$ cat config.mk
export PLATFORM = asap7
export DESIGN_NAME = chunked_sub_seq
export DESIGN_NICKNAME = d
export VERILOG_FILES = /design/src/rtl/int_arith_pkg.sv /design/src/rtl/chunk_sub_cell.sv /design/src/rtl/chunked_sub_seq.sv
export SDC_FILE = /design/constraint.sdc
export NUM_CORES = 1
export LEC_CHECK = 0
export ABC_AREA = 1
export BUFFER_PORTS_ARGS = -buffer_cell BUFx3_ASAP7_75t_R
export CORE_MARGIN = 3
export CORE_UTILIZATION = 35
export CORNER = BC
export CTS_BUF_LIST = BUFx8_ASAP7_75t_R
export CTS_CLUSTER_SIZE = 12
export DETAILED_ROUTE_END_ITERATION = 16
export GPL_ROUTABILITY_DRIVEN = 0
export PLACE_DENSITY = 0.65
export SETUP_SLACK_MARGIN = 2.0
export SLEW_MARGIN = 20
export SYNTH_ARGS = -nofsm -noshare
export SYNTH_HDL_FRONTEND = slang
export SYNTH_HIERARCHICAL = 1
export SYNTH_MINIMUM_KEEP_SIZE = 0
export SYNTH_SLANG_ARGS = --single-unit
$ cat constraint.sdc
# times in ps, capacitances in fF
create_clock -name clk -period 346 [get_ports clk]
set_clock_uncertainty 15 [all_clocks]
set_input_delay 69.2 -clock clk [delete_from_list [all_inputs] [get_ports clk]]
set_output_delay 69.2 -clock clk [all_outputs]
set_load 1 [all_outputs]
$ cat src/rtl/int_arith_pkg.sv
// Shared types and constants for the integer arithmetic datapath.
package int_arith_pkg;

  typedef enum logic [1:0] {
    IDLE = 2'd0,
    BUSY = 2'd1,
    DONE = 2'd2
  } sub_state_t;

  localparam int unsigned DEFAULT_CHUNK_WIDTH = 8;

endpackage

$ cat src/rtl/chunk_sub_cell.sv
// One CHUNK_WIDTH-wide subtract slice with borrow in/out.
module chunk_sub_cell #(
  parameter int unsigned CHUNK_WIDTH = 8
) (
  input  logic [CHUNK_WIDTH-1:0] a_chunk,
  input  logic [CHUNK_WIDTH-1:0] b_chunk,
  input  logic                   borrow_in,
  output logic [CHUNK_WIDTH-1:0] diff_chunk,
  output logic                   borrow_out
);

  logic [CHUNK_WIDTH:0] ext;

  // The extra MSB goes high exactly when the slice result is negative.
  assign ext        = (CHUNK_WIDTH+1)'(a_chunk) - (CHUNK_WIDTH+1)'(b_chunk)
                    - (CHUNK_WIDTH+1)'(borrow_in);
  assign diff_chunk = ext[CHUNK_WIDTH-1:0];
  assign borrow_out = ext[CHUNK_WIDTH];

endmodule

$ cat src/rtl/chunked_sub_seq.sv
// Multi-cycle unsigned subtractor, one chunk per cycle, LSB first.
// Define CHUNKED_SUB_SAT_EN for saturating (clamp-to-zero) subtraction.
module chunked_sub_seq
  import int_arith_pkg::*;
#(
  parameter int unsigned WIDTH       = 32,
  parameter int unsigned CHUNK_WIDTH = DEFAULT_CHUNK_WIDTH
) (
  input  logic             clk,
  input  logic             reset,
  input  logic             in_valid,
  output logic             in_ready,
  input  logic [WIDTH-1:0] a,
  input  logic [WIDTH-1:0] b,
  output logic             out_valid,
  input  logic             out_ready,
  output logic [WIDTH-1:0] diff,
  output logic             borrow_out,
  output logic             zero
);

  localparam int unsigned NUM_CHUNKS = WIDTH / CHUNK_WIDTH;
  localparam int unsigned IDX_W      = (NUM_CHUNKS > 1) ? $clog2(NUM_CHUNKS) : 1;

  if (WIDTH % CHUNK_WIDTH != 0) begin : g_bad_width
    $error("chunked_sub_seq: WIDTH must be a multiple of CHUNK_WIDTH");
  end

  sub_state_t             state_q, state_d;
  logic [IDX_W-1:0]       idx_q, idx_d;
  logic                   borrow_q, borrow_d;
  logic [WIDTH-1:0]       a_q, a_d, b_q, b_d;
  logic [WIDTH-1:0]       diff_q, diff_d;
  logic                   borrow_out_q, borrow_out_d;
  logic                   zero_q, zero_d;
  logic                   out_valid_q, out_valid_d;

  logic [CHUNK_WIDTH-1:0] a_chunk, b_chunk, diff_chunk;
  logic                   cell_borrow;

  chunk_sub_cell #(.CHUNK_WIDTH(CHUNK_WIDTH)) u_cell (
    .a_chunk    (a_chunk),
    .b_chunk    (b_chunk),
    .borrow_in  (borrow_q),
    .diff_chunk (diff_chunk),
    .borrow_out (cell_borrow)
  );

  // Operand chunk select for the current index.
  always_comb begin
    a_chunk = '0;
    b_chunk = '0;
    for (int i = 0; i < int'(NUM_CHUNKS); i++) begin
      if (idx_q == IDX_W'(i)) begin
        a_chunk = a_q[i*CHUNK_WIDTH +: CHUNK_WIDTH];
        b_chunk = b_q[i*CHUNK_WIDTH +: CHUNK_WIDTH];
      end
    end
  end

  // Next-state and datapath update.
  always_comb begin
    state_d      = state_q;
    idx_d        = idx_q;
    borrow_d     = borrow_q;
    a_d          = a_q;
    b_d          = b_q;
    diff_d       = diff_q;
    borrow_out_d = borrow_out_q;
    zero_d       = zero_q;
    out_valid_d  = out_valid_q;

    unique case (state_q)
      IDLE: begin
        if (in_valid) begin
          a_d      = a;
          b_d      = b;
          idx_d    = '0;
          borrow_d = 1'b0;
          state_d  = BUSY;
        end
      end
      BUSY: begin
        for (int i = 0; i < int'(NUM_CHUNKS); i++) begin
          if (idx_q == IDX_W'(i)) diff_d[i*CHUNK_WIDTH +: CHUNK_WIDTH] = diff_chunk;
        end
        borrow_d = cell_borrow;
        idx_d    = idx_q + IDX_W'(1);
        if (idx_q == IDX_W'(NUM_CHUNKS - 1)) begin
          idx_d        = '0;
          borrow_out_d = cell_borrow;
`ifdef CHUNKED_SUB_SAT_EN
          if (cell_borrow) diff_d = '0;
`endif
          zero_d       = (diff_d == '0);
          out_valid_d  = 1'b1;
          state_d      = DONE;
        end
      end
      DONE: begin
        if (out_ready) begin
          out_valid_d = 1'b0;
          state_d     = IDLE;
        end
      end
      default: state_d = IDLE;
    endcase
  end

  always_ff @(posedge clk) begin
    if (reset) begin
      state_q      <= IDLE;
      idx_q        <= '0;
      borrow_q     <= 1'b0;
      a_q          <= '0;
      b_q          <= '0;
      diff_q       <= '0;
      borrow_out_q <= 1'b0;
      zero_q       <= 1'b0;
      out_valid_q  <= 1'b0;
    end else begin
      state_q      <= state_d;
      idx_q        <= idx_d;
      borrow_q     <= borrow_d;
      a_q          <= a_d;
      b_q          <= b_d;
      diff_q       <= diff_d;
      borrow_out_q <= borrow_out_d;
      zero_q       <= zero_d;
      out_valid_q  <= out_valid_d;
    end
  end

  assign in_ready   = (state_q == IDLE);
  assign out_valid  = out_valid_q;
  assign diff       = diff_q;
  assign borrow_out = borrow_out_q;
  assign zero       = zero_q;

endmodule

; Yosys cells after proc, flatten, opt, wreduce, memory -nomap -nowiden
; Index checks and enable logic that the tools add are counted.
[totals]
ff_bits = 104
inputBits = 68
output_inout_bits = 36
elab_cells = 58
[classes]
addsub = 3
eq_ne = 8
n_mux = 28
reduce_logical = 10
[op_table]
columns = cell, count
row1 = two-way mux 8 bit, 16
row2 = zero test 32 bit, 1
row3 = two-way mux 2 bit, 5
row4 = subtractor 8 x 8 -> 9 bit, 1
row5 = subtractor 9 x 1 -> 9 bit, 1
row6 = "== test 2 bit, second input constant", 3
row7 = "inequality test 2 bit, second input constant", 3
row8 = one-hot mux 2 bit (3 select lines), 1
row9 = AND reduction 2 bit, 3
row10 = AND reduction 3 bit, 2
row11 = "== test 2 x 1 -> 1 bit, second input constant", 2
row12 = zero test 2 bit, 2
row13 = one-hot mux 1 bit (2 select lines), 2
row14 = one-hot mux 2 bit (2 select lines), 1
row15 = nonzero test 2 bit, 2
row16 = two-way mux 1 bit, 3
row17 = "adder 2 x 1 -> 2 bit, second input constant", 1

; Depth between registers and ports, before layout
; Gate-level depths: netlist of the first run.
[logic_depth]
word_depth = 10
depth_mapped = 25
depth_no_buf = 23

; Cells and area by module
; The synthesis of the first run kept the hierarchy.
[modules_own_cells]
columns = module, n_inst, cells_per_inst, area_per_inst_um2, seq_area_each_um2
row1 = chunked_sub_seq, 1, 625, 77.668, 30.326
row2 = chunk_sub_cell, 1, 91, 9.710, 0.000

; Least setup slack after synthesis of the first run
; No wires, ideal clock.
[synth_timing]
kind = register to register
from = register idx_q[1]
to = register zero_q, in the netlist zero
setup_time_ps = 15.1
arrival_time_ps = 369.7
setup_slack_ps = -53.8
path_stages_with_launch = 26
period_less_slack_ps = 399.8
path_cell_list = DFFHQNx1 > BUFx6f > NAND2x1 > INVx2 > BUFx3 > BUFx3 > AO21x1 > OA22x2 > INVx1 > FAx1 > INVx1 > FAx1 > INVx1 > NAND3x1 > OAI21x1 > NOR2x1 > NAND2x1 > NAND3x1 > NAND2x2 > NAND3x1 > NAND2x1 > NOR2x1 > NAND2x1 > NOR2x1 > NAND2x1 > OAI21x1
[synth_between]
elab_chain_cells = 10
[synth_lines]
columns = element, line
row1 = from (decl), chunked_sub_seq.sv:30  ; logic [IDX_W-1:0] idx_q, idx_d;
row2 = from (signal assigned), chunked_sub_seq.sv:123  ; idx_q <= idx_d;
row3 = zero test 2 bit, chunked_sub_seq.sv:54  ; if (idx_q == IDX_W'(i)) begin
row4 = two-way mux 8 bit (3 in a row), chunked_sub_seq.sv:54
row5 = two-way mux 8 bit (*), chunked_sub_seq.sv:54
row6 = named net a_chunk[0], chunked_sub_seq.sv:38  ; logic [CHUNK_WIDTH-1:0] a_chunk, b_chunk, diff_chunk;
row7 = subtractor 8 x 8 -> 9 bit (*), chunk_sub_cell.sv:15  ; assign ext = (CHUNK_WIDTH+1)'(a_chunk) - (CHUNK_WIDTH+1)'(b_chunk)
row8 = subtractor 9 x 1 -> 9 bit (*), chunk_sub_cell.sv:16  ; - (CHUNK_WIDTH+1)'(borrow_in);
row9 = named net diff_chunk[7], chunked_sub_seq.sv:38
row10 = two-way mux 8 bit, chunked_sub_seq.sv:85  ; if (idx_q == IDX_W'(i)) diff_d[i*CHUNK_WIDTH +: CHUNK_WIDTH] = diff_chunk;
row11 = two-way mux 8 bit, chunked_sub_seq.sv:73  ; unique case (state_q)
row12 = zero test 32 bit (*), chunked_sub_seq.sv:95  ; zero_d = (diff_d == '0);
row13 = to (signal assigned), chunked_sub_seq.sv:129  ; zero_q <= zero_d;
row14 = to (decl), chunked_sub_seq.sv:35  ; logic zero_q, zero_d;
; Mark *: on every way through the listed nets, which the timed path passes. The rest lies on a longest branch. The select of a mux whose other input is x is not followed.
; A chain may end at the register's enable or synchronous reset.

; Worst setup path after layout of the first run
[layout_timing]
from = register idx_q[0]
to = register zero_q, in the netlist zero
; Same word-level chain as after synthesis.

==> flow_metrics.py, run 1 <==
metrics = {
    "routing": {
        "wl_final_mm": 2.07,
        "antenna_left": 0,
        "detailroute.via_count": 6244,
        "detail_route.wl_per_cell_um": 2.13,
        "dr.first_iter.drc_count": 144,
        "firstDrtPassIters": 3,
        "drt-vias-per-instance": 6.43,
        "detail_route.drc_violations": 0,
    },
    "sta": {
        "grt_setup_unrepaired": "true",
        "final.period_utilization_pct": 105,
        "fmax_mhz": 2750,
        "setup_total_negative_slack_ps": -38.3,
        "worst_slew_pin_slew_ps": 150,
        "final_max_slew_viols": 0,
        "period_needed_ps": 364,
        "final-hold-violation-count": 0,
        "hold_slack_ps": 21.5,
        "timing.final.ws_setup_ps": -17.6,
        "slew_headroom_pct": 53.1,
        "setup_viol": 6,
    },
    "die": {
        "fp.dieArea_um2": 475,
        "floorplan.die.width_um": 21.8,
        "io-pin-count": 104,
        "core_um2": 243,
        "initial_core_util_pct": 36.0,
        "number_of_standard_cell_rows_in_the_floorplan": 57,
        "dieHeight_um": 21.8,
    },
    "yosys": {
        "netlist_area_um2": 87.4,
        "ys_seq_elements": 104,
        "mappedNetlistNets": 786,
        "synth.top_cells.by_area": "DFFHQNx1_ASAP7_75t_R, OA21x2_ASAP7_75t_R, INVx1_ASAP7_75t_R",
        "synth_seq_area_share_pct": 34.7,
        "synthTopCellsByCount": "OA21x2_ASAP7_75t_R, INVx1_ASAP7_75t_R, DFFHQNx1_ASAP7_75t_R, NAND2x1_ASAP7_75t_R, BUFx2_ASAP7_75t_R",
        "synth_async_sr_flop_share_pct": 0,
        "number_of_library_cell_types_mapped_by_synthesis": 34,
        "syn-instance-count": 716,
        "netlist.top_cell.by_area": "DFFHQNx1_ASAP7_75t_R",
        "post-synth-top-count-cell": "OA21x2_ASAP7_75t_R",
        "post_synth.cell_area_avg_um2": 0.122,
        "netlist.area_leader.share_pct": 34.7,
        "synth-warning-count": 33,
        "ys.flop_type": "DFFHQNx1_ASAP7_75t_R",
    },
    "critical_path": {
        "path_max_fanout": 7,
        "timing.critical_path.arrival_ps": 383,
        "reg2reg_depth": 20,
        "required_ps": 366,
        "timing.reg2reg.setup_slack_ps": -18,
        "path_common_cell": "NAND2x1_ASAP7_75t_R",
        "endpoint_kind": "flip-flop",
        "worst_r2r_endpoint": "zero",
        "path_class": "reg2reg",
        "crit_path_max_incr_delay_ps": 52,
        "r2r-start": "idx_q[0]",
        "critical-path-slowest-cell": "DFFHQNx2_ASAP7_75t_R",
        "chain_of_cells_forming_the_critical_path": "BUFx3 -> NOR2x2 -> BUFx6f -> BUFx6f -> BUFx6f -> AO22x2 -> AO221x1 -> XOR2x1 -> XOR2x2 -> NAND2x1 -> NOR2x1 -> OAI21x1 -> NAND2x2 -> NAND3x1 -> NAND2x1 -> NOR2x1 -> NAND2x1 -> NOR2x1 -> NAND2x1 -> OAI21x1",
        "critical_path.startpoint_type": "flip-flop",
    },
    "global_routing": {
        "track_usage_pct": 5.18,
        "grt_pass1_vias": 5679,
        "largest_net_degree_at_the_start_of_global_routing": 65,
        "grt_remaining_overflow": 0,
        "grt_first_pass_wirelength_mm": 3.13,
    },
    "job": {
        "drv_cap": 0,
    },
    "status": {
        "outcome": "finished with violations",
        "failed_checks": "negative setup slack",
    },
    "placement": {
        "dpl.cell_count": 945,
        "dp.final_hpwl_mm": 1.63,
        "place_worst_setup_slack_ps": -29.2,
        "count_of_input_and_output_buffers": 103,
        "placedInstanceArea_um2": 101,
    },
    "cts": {
        "clock_sink_count": 104,
        "clockBufferDepth": 2,
        "worst_skew_pair.late_latency_ps": 45,
        "clk_root_buffer_cell": "BUFx8_ASAP7_75t_R",
        "cts_tree": "built",
        "clk_pin_slew_ps": 17,
        "ctsHtreeMaxLevel": 3,
        "numCtsBuffers": 9,
    },
    "layout": {
        "finish.instance_area_um2": 106,
        "syn_to_final_growth_pct": 20.8,
        "layoutNonFillerInstCount": 971,
        "antenna-diode-count": 0,
        "fraction_of_layout_instances_using_a_drive_strength_above_1_pct": 51.6,
        "postLayoutCoreUtil_pct": 43.5,
        "nets": 922,
    },
    "min_path": {
        "timing.hold.worst.class": "in2reg",
        "endpoint_with_the_worst_hold_slack": "b_q[27]",
        "hold_path_startpoint": "b[27]",
        "holdPathStages": 2,
    },
    "power_and_ir_drop": {
        "vdd_drop_max_mv": 4.10,
        "finalPower_mw": 1.48,
        "cellLeakagePower_nw": 69.9,
        "power_density_nw_per_um2": 14000,
    },
}
-- worst max-delay path by stage --
stage / startpoint / end / slack, ps / depth (start not counted)
after floorplan: idx_q[1] / zero / -34 / 23
after global placement: idx_q[0] / zero / -25 / 20
after detailed placement: idx_q[0] / zero / -29 / 20
after CTS: idx_q[0] / zero / -15 / 22
after global routing: idx_q[0] / zero / -31 / 23
final: idx_q[0] / zero / -18 / 20
-- metal layers --
metal | wire length (um) | vias to the layer above | global-route usage [%]
M7 | 0 | - | 0
M6 | 0 | 2 | 0
M5 | 125 | 2 | 2.24
M4 | 249 | 84 | 3.27
M3 | 896 | 262 | 9.07
M2 | 800 | 3325 | 11.0
M1 | - | 2569 | -
-- worst max-delay path, delay by kind of cell (launching register included) --
kind / cells / cell delay (ps)
AND/OR/NAND/NOR: 10 / 105
AO/OA/AOI/OAI: 4 / 67
buffers and inverters: 4 / 59
flip-flops: 1 / 52
XOR/XNOR: 2 / 52
-- registers in the layout (all words and copies together), names as in the netlist --
signal      cells
a_q            32
idx_q           2
borrow_q        1
out_valid       1
b_q            32
borrow_out      1
state_q         2
diff           32
zero            1
-- placed cells by master, fill, tap and decap left out, drive strengths merged --
cell type / instances
AND2: 5
AND3: 2
AO21: 23
AO22: 16
AO221: 5
AO32: 1
AOI21: 26
BUF: 184
CKINVDC: 4
DFFHQN: 104
FA: 2
INV: 143
MAJ: 1
NAND2: 56
NAND3: 13
NOR2: 38
NOR3: 2
OA21: 176
OA211: 5
OA22: 11
OAI21: 22
OR2: 1
XNOR2: 3
XOR2: 14
-- cell families (layout without fill, tap and decap cells) --
kind of cell	after synthesis	in the layout	share of synthesized area, %
AO/OA/AOI/OAI	285	285	35.1
adder cells (fa/ha/maj)	3	3	0.617
XOR/XNOR	17	17	3.20
AND/OR/NAND/NOR	117	117	13.7
buffers and inverters	190	331	12.6
flip-flops	104	104	34.7
-- final cells by class --
cell class                 instances  area (um2)
clock buffer                       9        1.57
clock inverter                     7        1.59
fill                            1241         137
inverter                         140        6.58
multi-input combinational        422        46.3
sequential                       104        30.3
tap                              114        3.32
timing repair buffer             175        15.9
-- report_power, final --
part           internal [mW]  switching, mW  leakage (nW)
clock network          0.136          0.183          1.97
registers              0.495         0.0140          16.9
logic                  0.323          0.332          51.1
total                  0.954          0.528          69.9
-- timing repair --
item,CTS,global route
endpoints found under the setup margin,9,12
setup buffers,3,9
gates resized for setup,13,4
hold buffers,0,0
pin swaps,16,16
Note: power is estimated with default switching activity, not from simulation.
==> run 2, diff against run 1 <==
--- a/config.mk
+++ b/config.mk
@@ -5,7 +5,6 @@
 export SDC_FILE = /design/constraint.sdc
 export NUM_CORES = 1
 export LEC_CHECK = 0
-export ABC_AREA = 1
 export BUFFER_PORTS_ARGS = -buffer_cell BUFx3_ASAP7_75t_R
 export CORE_MARGIN = 3
 export CORE_UTILIZATION = 35
@@ -14,8 +13,9 @@
 export CTS_CLUSTER_SIZE = 12
 export DETAILED_ROUTE_END_ITERATION = 16
 export GPL_ROUTABILITY_DRIVEN = 0
-export PLACE_DENSITY = 0.65
+export PLACE_DENSITY = 0.64
 export SETUP_SLACK_MARGIN = 2.0
+export SKIP_CTS_REPAIR_TIMING = 1
 export SLEW_MARGIN = 20
 export SYNTH_ARGS = -nofsm -noshare
 export SYNTH_HDL_FRONTEND = slang
==> constraint.sdc (replaced) <==
# times in ps, capacitances in fF
create_clock -name clk -period 390 [get_ports clk]
set_clock_uncertainty 15 [all_clocks]
set_input_delay 78 -clock clk [delete_from_list [all_inputs] [get_ports clk]]
set_output_delay 78 -clock clk [all_outputs]
set_load 1 [all_outputs]
==> run 2 against run 1 <==
Hold slack improved by 6.8 ps. Largest power group is now registers. The run now ends clean. Setup slack improved by 29 ps. First-iteration DRC count decreased by 4.2%. Sequential power decreased by 10%. Utilization decreased by 1.1 points. Area after synthesis decreased by 12%. Via count decreased by 7.9%. Die area decreased by 9.1%. Cell area decreased by 15%. Global-route usage increased by 0.15 points.
==> flow_metrics.py, run 2 <==
metrics = {
    "sta": {
        "final-hold-violation-count": 0,
        "fmax_mhz": 2640,
        "slew_headroom_pct": 60.6,
        "setup_viol": 0,
        "final_max_slew_viols": 0,
        "worst_slew_pin_slew_ps": 126,
        "period_needed_ps": 379,
        "hold_slack_ps": 28.3,
        "grt_setup_unrepaired": "false",
        "final.period_utilization_pct": 97.2,
    },
    "yosys": {
        "netlist_area_um2": 76.5,
        "number_of_library_cell_types_mapped_by_synthesis": 30,
        "mappedNetlistNets": 691,
        "post_synth.cell_area_avg_um2": 0.123,
        "syn-instance-count": 621,
        "ys.flop_type": "DFFHQNx1_ASAP7_75t_R",
        "synthTopCellsByCount": "OA211x2_ASAP7_75t_R, DFFHQNx1_ASAP7_75t_R, AO21x1_ASAP7_75t_R, INVx1_ASAP7_75t_R, NAND2x1_ASAP7_75t_R",
        "netlist.top_cell.by_area": "DFFHQNx1_ASAP7_75t_R",
        "post-synth-top-count-cell": "OA211x2_ASAP7_75t_R",
        "synth_seq_area_share_pct": 39.6,
        "synth-warning-count": 33,
        "synth_async_sr_flop_share_pct": 0,
        "ys_seq_elements": 104,
        "netlist.area_leader.share_pct": 39.6,
        "synth.top_cells.by_area": "DFFHQNx1_ASAP7_75t_R, OA211x2_ASAP7_75t_R, AO21x1_ASAP7_75t_R",
    },
    "critical_path": {
        "critical_path_buf_inv_count": 4,
        "critical_path.startpoint_type": "flip-flop",
        "crit_path_max_incr_delay_ps": 42,
        "top_delay_family_on_crit_path": "simple AND/OR/NAND/NOR gates",
        "path_class": "reg2reg",
        "critical-path-slowest-cell": "DFFHQNx2_ASAP7_75t_R",
        "required_ps": 410,
        "chain_of_cells_forming_the_critical_path": "BUFx6f -> NAND2x2 -> OA211x2 -> AO21x1 -> INVx1 -> FAx1 -> INVx1 -> FAx1 -> MAJx2 -> OR3x1 -> AND3x1 -> OR2x6 -> XNOR2x1 -> INVx1 -> AND5x1 -> OR3x1 -> AND5x1 -> AO21x2",
        "path_common_cell": "INVx1_ASAP7_75t_R",
        "path_max_fanout": 12,
        "endpoint_kind": "flip-flop",
        "timing.critical_path.arrival_ps": 399,
    },
    "cts": {
        "worst_skew_pair.late_latency_ps": 44,
        "numCtsBuffers": 9,
        "ctsHtreeMaxLevel": 3,
        "clk_pin_slew_ps": 15,
        "clockBufferDepth": 2,
        "clk_root_buffer_cell": "BUFx8_ASAP7_75t_R",
        "cts_tree": "built",
        "clock_sink_count": 104,
    },
    "power_and_ir_drop": {
        "finalPower_mw": 1.07,
        "pwr-share-seq_pct": 42.8,
        "vdd_drop_max_mv": 3.51,
        "power_density_nw_per_um2": 11900,
        "comb_power_share_pct": 33.3,
        "cellInternalPower_mw": 0.737,
        "cellLeakagePower_nw": 59.2,
        "clock_share_of_power_pct": 23.9,
        "sw_share_pct": 30.8,
        "p_sw_mw": 0.329,
    },
    "placement": {
        "placedInstanceArea_um2": 87.3,
        "count_of_input_and_output_buffers": 103,
        "dpl.cell_count": 804,
        "dp.final_hpwl_mm": 1.53,
    },
    "routing": {
        "antenna_left": 0,
        "dr.first_iter.drc_count": 138,
        "detailroute.via_count": 5748,
        "detail_route.drc_violations": 0,
        "drt-vias-per-instance": 6.99,
        "wl_final_mm": 1.96,
        "firstDrtPassIters": 4,
        "detail_route.wl_per_cell_um": 2.38,
    },
    "layout": {
        "finish.instance_area_um2": 89.6,
        "layoutNonFillerInstCount": 822,
        "antenna-diode-count": 0,
        "layout.cells.most_common_list": "BUFx3_ASAP7_75t_R, OA211x2_ASAP7_75t_R, DFFHQNx1_ASAP7_75t_R",
        "nets": 781,
        "fraction_of_layout_instances_using_a_drive_strength_above_1_pct": 41.8,
        "syn_to_final_growth_pct": 17.0,
        "layout_commonest_cell": "BUFx3_ASAP7_75t_R",
    },
    "die": {
        "floorplan.die.width_um": 20.8,
        "core_um2": 211,
        "fp.dieArea_um2": 432,
        "initial_core_util_pct": 36.3,
        "io-pin-count": 104,
        "number_of_standard_cell_rows_in_the_floorplan": 53,
        "dieHeight_um": 20.8,
    },
    "global_routing": {
        "track_usage_pct": 5.33,
        "grt_remaining_overflow": 0,
        "grt_pass1_vias": 5355,
        "use_m4_pct": 3.21,
        "largest_net_degree_at_the_start_of_global_routing": 58,
        "use_m2_pct": 11.0,
        "grt_first_pass_wirelength_mm": 2.93,
        "grt.busiest_layer": "M2",
        "gr-usage-m3_pct": 9.55,
    },
    "status": {
        "outcome": "finished clean",
    },
    "min_path": {
        "timing.hold.worst.class": "in2reg",
    },
    "job": {
        "drv_cap": 0,
    },
}
## run 2: cell count changes after synthesis, sizes merged, moves of 16 or more
cell   change
AO21      +74
AO22      -16
AOI21     -23
INV       -47
NOR2      -18
OA21     -172
OA211    +111
OAI21     -20
## run 2: logic make-up after synthesis
family / share of synthesized area [%]
and+or+nand+nor: 15.2
xor gates and xnor gates: 2.97
AOI/OAI and AO/OA: 31.1
adders and majority gates: 1.05
DFF: 39.6
buffers and inverters: 10.0
## run 2: cell type report
class | count | area (um2)
Clock buffer | 9 | 1.57
Clock inverter | 7 | 0.481
Fill cell | 1051 | 121
Inverter | 93 | 4.11
Multi-Input combinational cell | 377 | 38.7
Sequential cell | 104 | 30.3
Tap cell | 106 | 3.09
Timing Repair Buffer | 126 | 11.3
## run 2: power by group through the flow
stage          Combinational (mW)  Sequential (mW)  Clock, mW
3_3_place_gp                0.349            0.471          0
2_1_floorplan               0.267            0.467          0
6_report                    0.355            0.456      0.255
4_1_cts                     0.352            0.458      0.259
3_5_place_dp                0.351            0.471          0
5_1_grt                     0.372            0.457      0.270
## run 2: path summary, 6_finish.rpt
path | slack [ps] | end | startpoint | cells after the start
setup reg to reg | 11 | zero | idx_q[0] | 18
setup / recovery | 11 | zero | idx_q[0] | 18
hold reg to reg | 34 | out_valid | out_valid | 2
hold / removal | 28 | state_q[1] | reset | 2
## run 2: routing by layer
metal | up-vias | routed length [um] | share of wire, %
M1 | 2297 | - | -
M2 | 3031 | 726 | 37
M3 | 340 | 855 | 44
M4 | 80 | 243 | 12
M5 | 0 | 132 | 6.7
M6 | 0 | 0 | 0
M7 | - | 0 | 0
## run 2: stage by stage
stage | util [%] | setup slack [ps] | setup TNS [ps]
finish | 42.5 | 11.0 | 0
global route | 42.5 | 1.52 | 0
CTS | 42.3 | 1.90 | 0
detailed placement | 41.4 | -1.36 | -1.36
global placement | 41.4 | 4.33 | 0
floorplan | - | -28.8 | -28.8
==> run 3, diff against run 2 <==
--- a/config.mk
+++ b/config.mk
@@ -13,7 +13,7 @@
 export CTS_CLUSTER_SIZE = 12
 export DETAILED_ROUTE_END_ITERATION = 16
 export GPL_ROUTABILITY_DRIVEN = 0
-export PLACE_DENSITY = 0.64
+export PLACE_DENSITY = 0.56
 export SETUP_SLACK_MARGIN = 2.0
 export SKIP_CTS_REPAIR_TIMING = 1
 export SLEW_MARGIN = 20
==> run 3 against run 2 <==
Via count rose by 1.3%. Sequential cell count did not move. Die area did not move. Register-to-register slack barely moved. Critical endpoint unchanged. Clock power rose by 4%. Largest cell class unchanged. Sequential share of layout area fell by 0.30 points. Cell area rose by 0.90%. Sequential power barely moved. Wire length rose by 2.8%. Combinational power rose by 2%. Non-clock buffer count rose by 1. Global-route usage rose by 0.19 points.
==> flow_metrics.py, run 3 (synthesized netlist as in run 2, its figures left out) <==
metrics = {
    "status": {
        "outcome": "finished clean",
    },
    "global_routing": {
        "grt_pass1_vias": 5355,
        "track_usage_pct": 5.52,
        "largest_net_degree_at_the_start_of_global_routing": 57,
        "grt_first_pass_wirelength_mm": 3.03,
        "grt_remaining_overflow": 0,
    },
    "critical_path": {
        "path_max_fanout": 6,
        "path_class": "reg2reg",
        "endpoint_kind": "flip-flop",
        "crit_path_max_incr_delay_ps": 46,
        "chain_of_cells_forming_the_critical_path": "BUFx6f -> NAND2x2 -> OA211x2 -> AO21x1 -> INVx2 -> FAx1 -> INVx1 -> FAx1 -> MAJx2 -> MAJx2 -> MAJx2 -> XOR2x2 -> BUFx6f -> OR4x1 -> OR4x1 -> AOI211x1 -> AO21x2",
        "path_common_cell": "MAJx2_ASAP7_75t_R",
        "critical-path-slowest-cell": "DFFHQNx2_ASAP7_75t_R",
        "timing.reg2reg.setup_slack_ps": 12,
        "critical_path.startpoint_type": "flip-flop",
        "required_ps": 412,
        "timing.critical_path.arrival_ps": 400,
    },
    "cts": {
        "cts_tree": "built",
        "worst_skew_pair.late_latency_ps": 45,
        "ctsHtreeMaxLevel": 3,
        "numCtsBuffers": 9,
        "clockBufferDepth": 2,
        "clock_sink_count": 104,
        "clk_pin_slew_ps": 15,
        "clk_root_buffer_cell": "BUFx8_ASAP7_75t_R",
    },
    "sta": {
        "setup_viol": 0,
        "fmax_mhz": 2640,
        "worst_slew_pin_slew_ps": 152,
        "final.period_utilization_pct": 97.0,
        "slew_headroom_pct": 52.5,
        "final_max_slew_viols": 0,
        "grt_setup_unrepaired": "false",
        "period_needed_ps": 378,
        "final-hold-violation-count": 0,
    },
    "layout": {
        "seqCellArea_um2": 30.3,
        "antenna-diode-count": 0,
        "fraction_of_layout_instances_using_a_drive_strength_above_1_pct": 42.1,
        "nets": 782,
        "layout_commonest_cell": "BUFx3_ASAP7_75t_R",
        "num-fill-cells": 1047,
        "multi_input_comb_area_um2": 38.7,
        "postLayoutCoreUtil_pct": 42.8,
        "finish.instance_area_um2": 90.4,
        "syn_to_final_growth_pct": 18.1,
        "layout.cells.most_common_list": "BUFx3_ASAP7_75t_R, OA211x2_ASAP7_75t_R, DFFHQNx1_ASAP7_75t_R",
    },
    "min_path": {
        "timing.hold.worst.class": "in2reg",
    },
    "routing": {
        "route.m4.wl_um": 248,
        "dr.first_iter.drc_count": 179,
        "detailroute.via_count": 5820,
        "wl_final_mm": 2.01,
        "detail_route.drc_violations": 0,
        "detail_route.wl_per_cell_um": 2.44,
        "drt-vias-per-instance": 7.07,
        "m2Wirelength_um": 761,
        "m3_length_um": 911,
        "antenna_left": 0,
        "firstDrtPassIters": 4,
    },
    "die": {
        "dieHeight_um": 20.8,
        "number_of_standard_cell_rows_in_the_floorplan": 53,
        "floorplan.die.width_um": 20.8,
        "fp.dieArea_um2": 432,
        "initial_core_util_pct": 36.3,
        "io-pin-count": 104,
        "core_um2": 211,
    },
    "job": {
        "drv_cap": 0,
    },
    "placement": {
        "dp.final_hpwl_mm": 1.53,
        "placedInstanceArea_um2": 87.2,
        "count_of_input_and_output_buffers": 103,
    },
    "power_and_ir_drop": {
        "cellLeakagePower_nw": 60.2,
        "finalPower_mw": 1.08,
        "power_density_nw_per_um2": 12000,
        "vdd_drop_max_mv": 3.25,
    },
}
[run 3: changes by cell type in the layout (fill, tap and decap cells not counted), sizes merged]
cell and delta:
INV -1, CKINVDC +1, BUF +1
[run 3: path summary, 6_finish.rpt]
path / cells past startpoint / endpoint / start
worst max-delay path: 17 / zero / idx_q[0]
worst min-delay path: 2 / out_valid / reset
worst max register to register: 17 / zero / idx_q[0]
worst min register to register: 2 / out_valid / out_valid
[run 3: critical path: cells and delay by family, from the launching register on]
kind	cells	cell delay, ps
flip-flops	1	46
AND/OR/NAND/NOR	3	55
XOR/XNOR	1	25
adder cells (fa/ha/maj)	5	105
AO/OA/AOI/OAI	4	70
buffers and inverters	4	53
[run 3: power breakdown]
| group | internal, mW | switching, mW |
|---|---|---|
| logic | 0.191 | 0.171 |
| registers | 0.438 | 0.0173 |
| clock network | 0.115 | 0.149 |
[run 3: through the flow]
step	setup slack (ps)	setup TNS, ps	hold slack (ps)	instances
global route	0.918	0	25.2	823
global placement	3.47	0	34.3	800
finish	11.8	0	26.9	823
floorplan	-28.8	-28.8	32.0	621
CTS	6.58	0	25.5	816
detailed placement	2.38	0	35.8	800
[run 3: area by class of cell]
class	count	share of cell area, %
Timing Repair Buffer	127	13.0
Clock inverter	7	0.855
Inverter	93	4.57
Tap cell	106	3.42
Sequential cell	104	33.6
Clock buffer	9	1.74
Multi-Input combinational cell	377	42.8
[run 3: routing by layer]
metal,part of all wire [%],global-route usage (%)
M5,4.5,1.97
M7,0,0
M6,0,0
M3,45,10.2
M2,38,11.5
M4,12,3.47
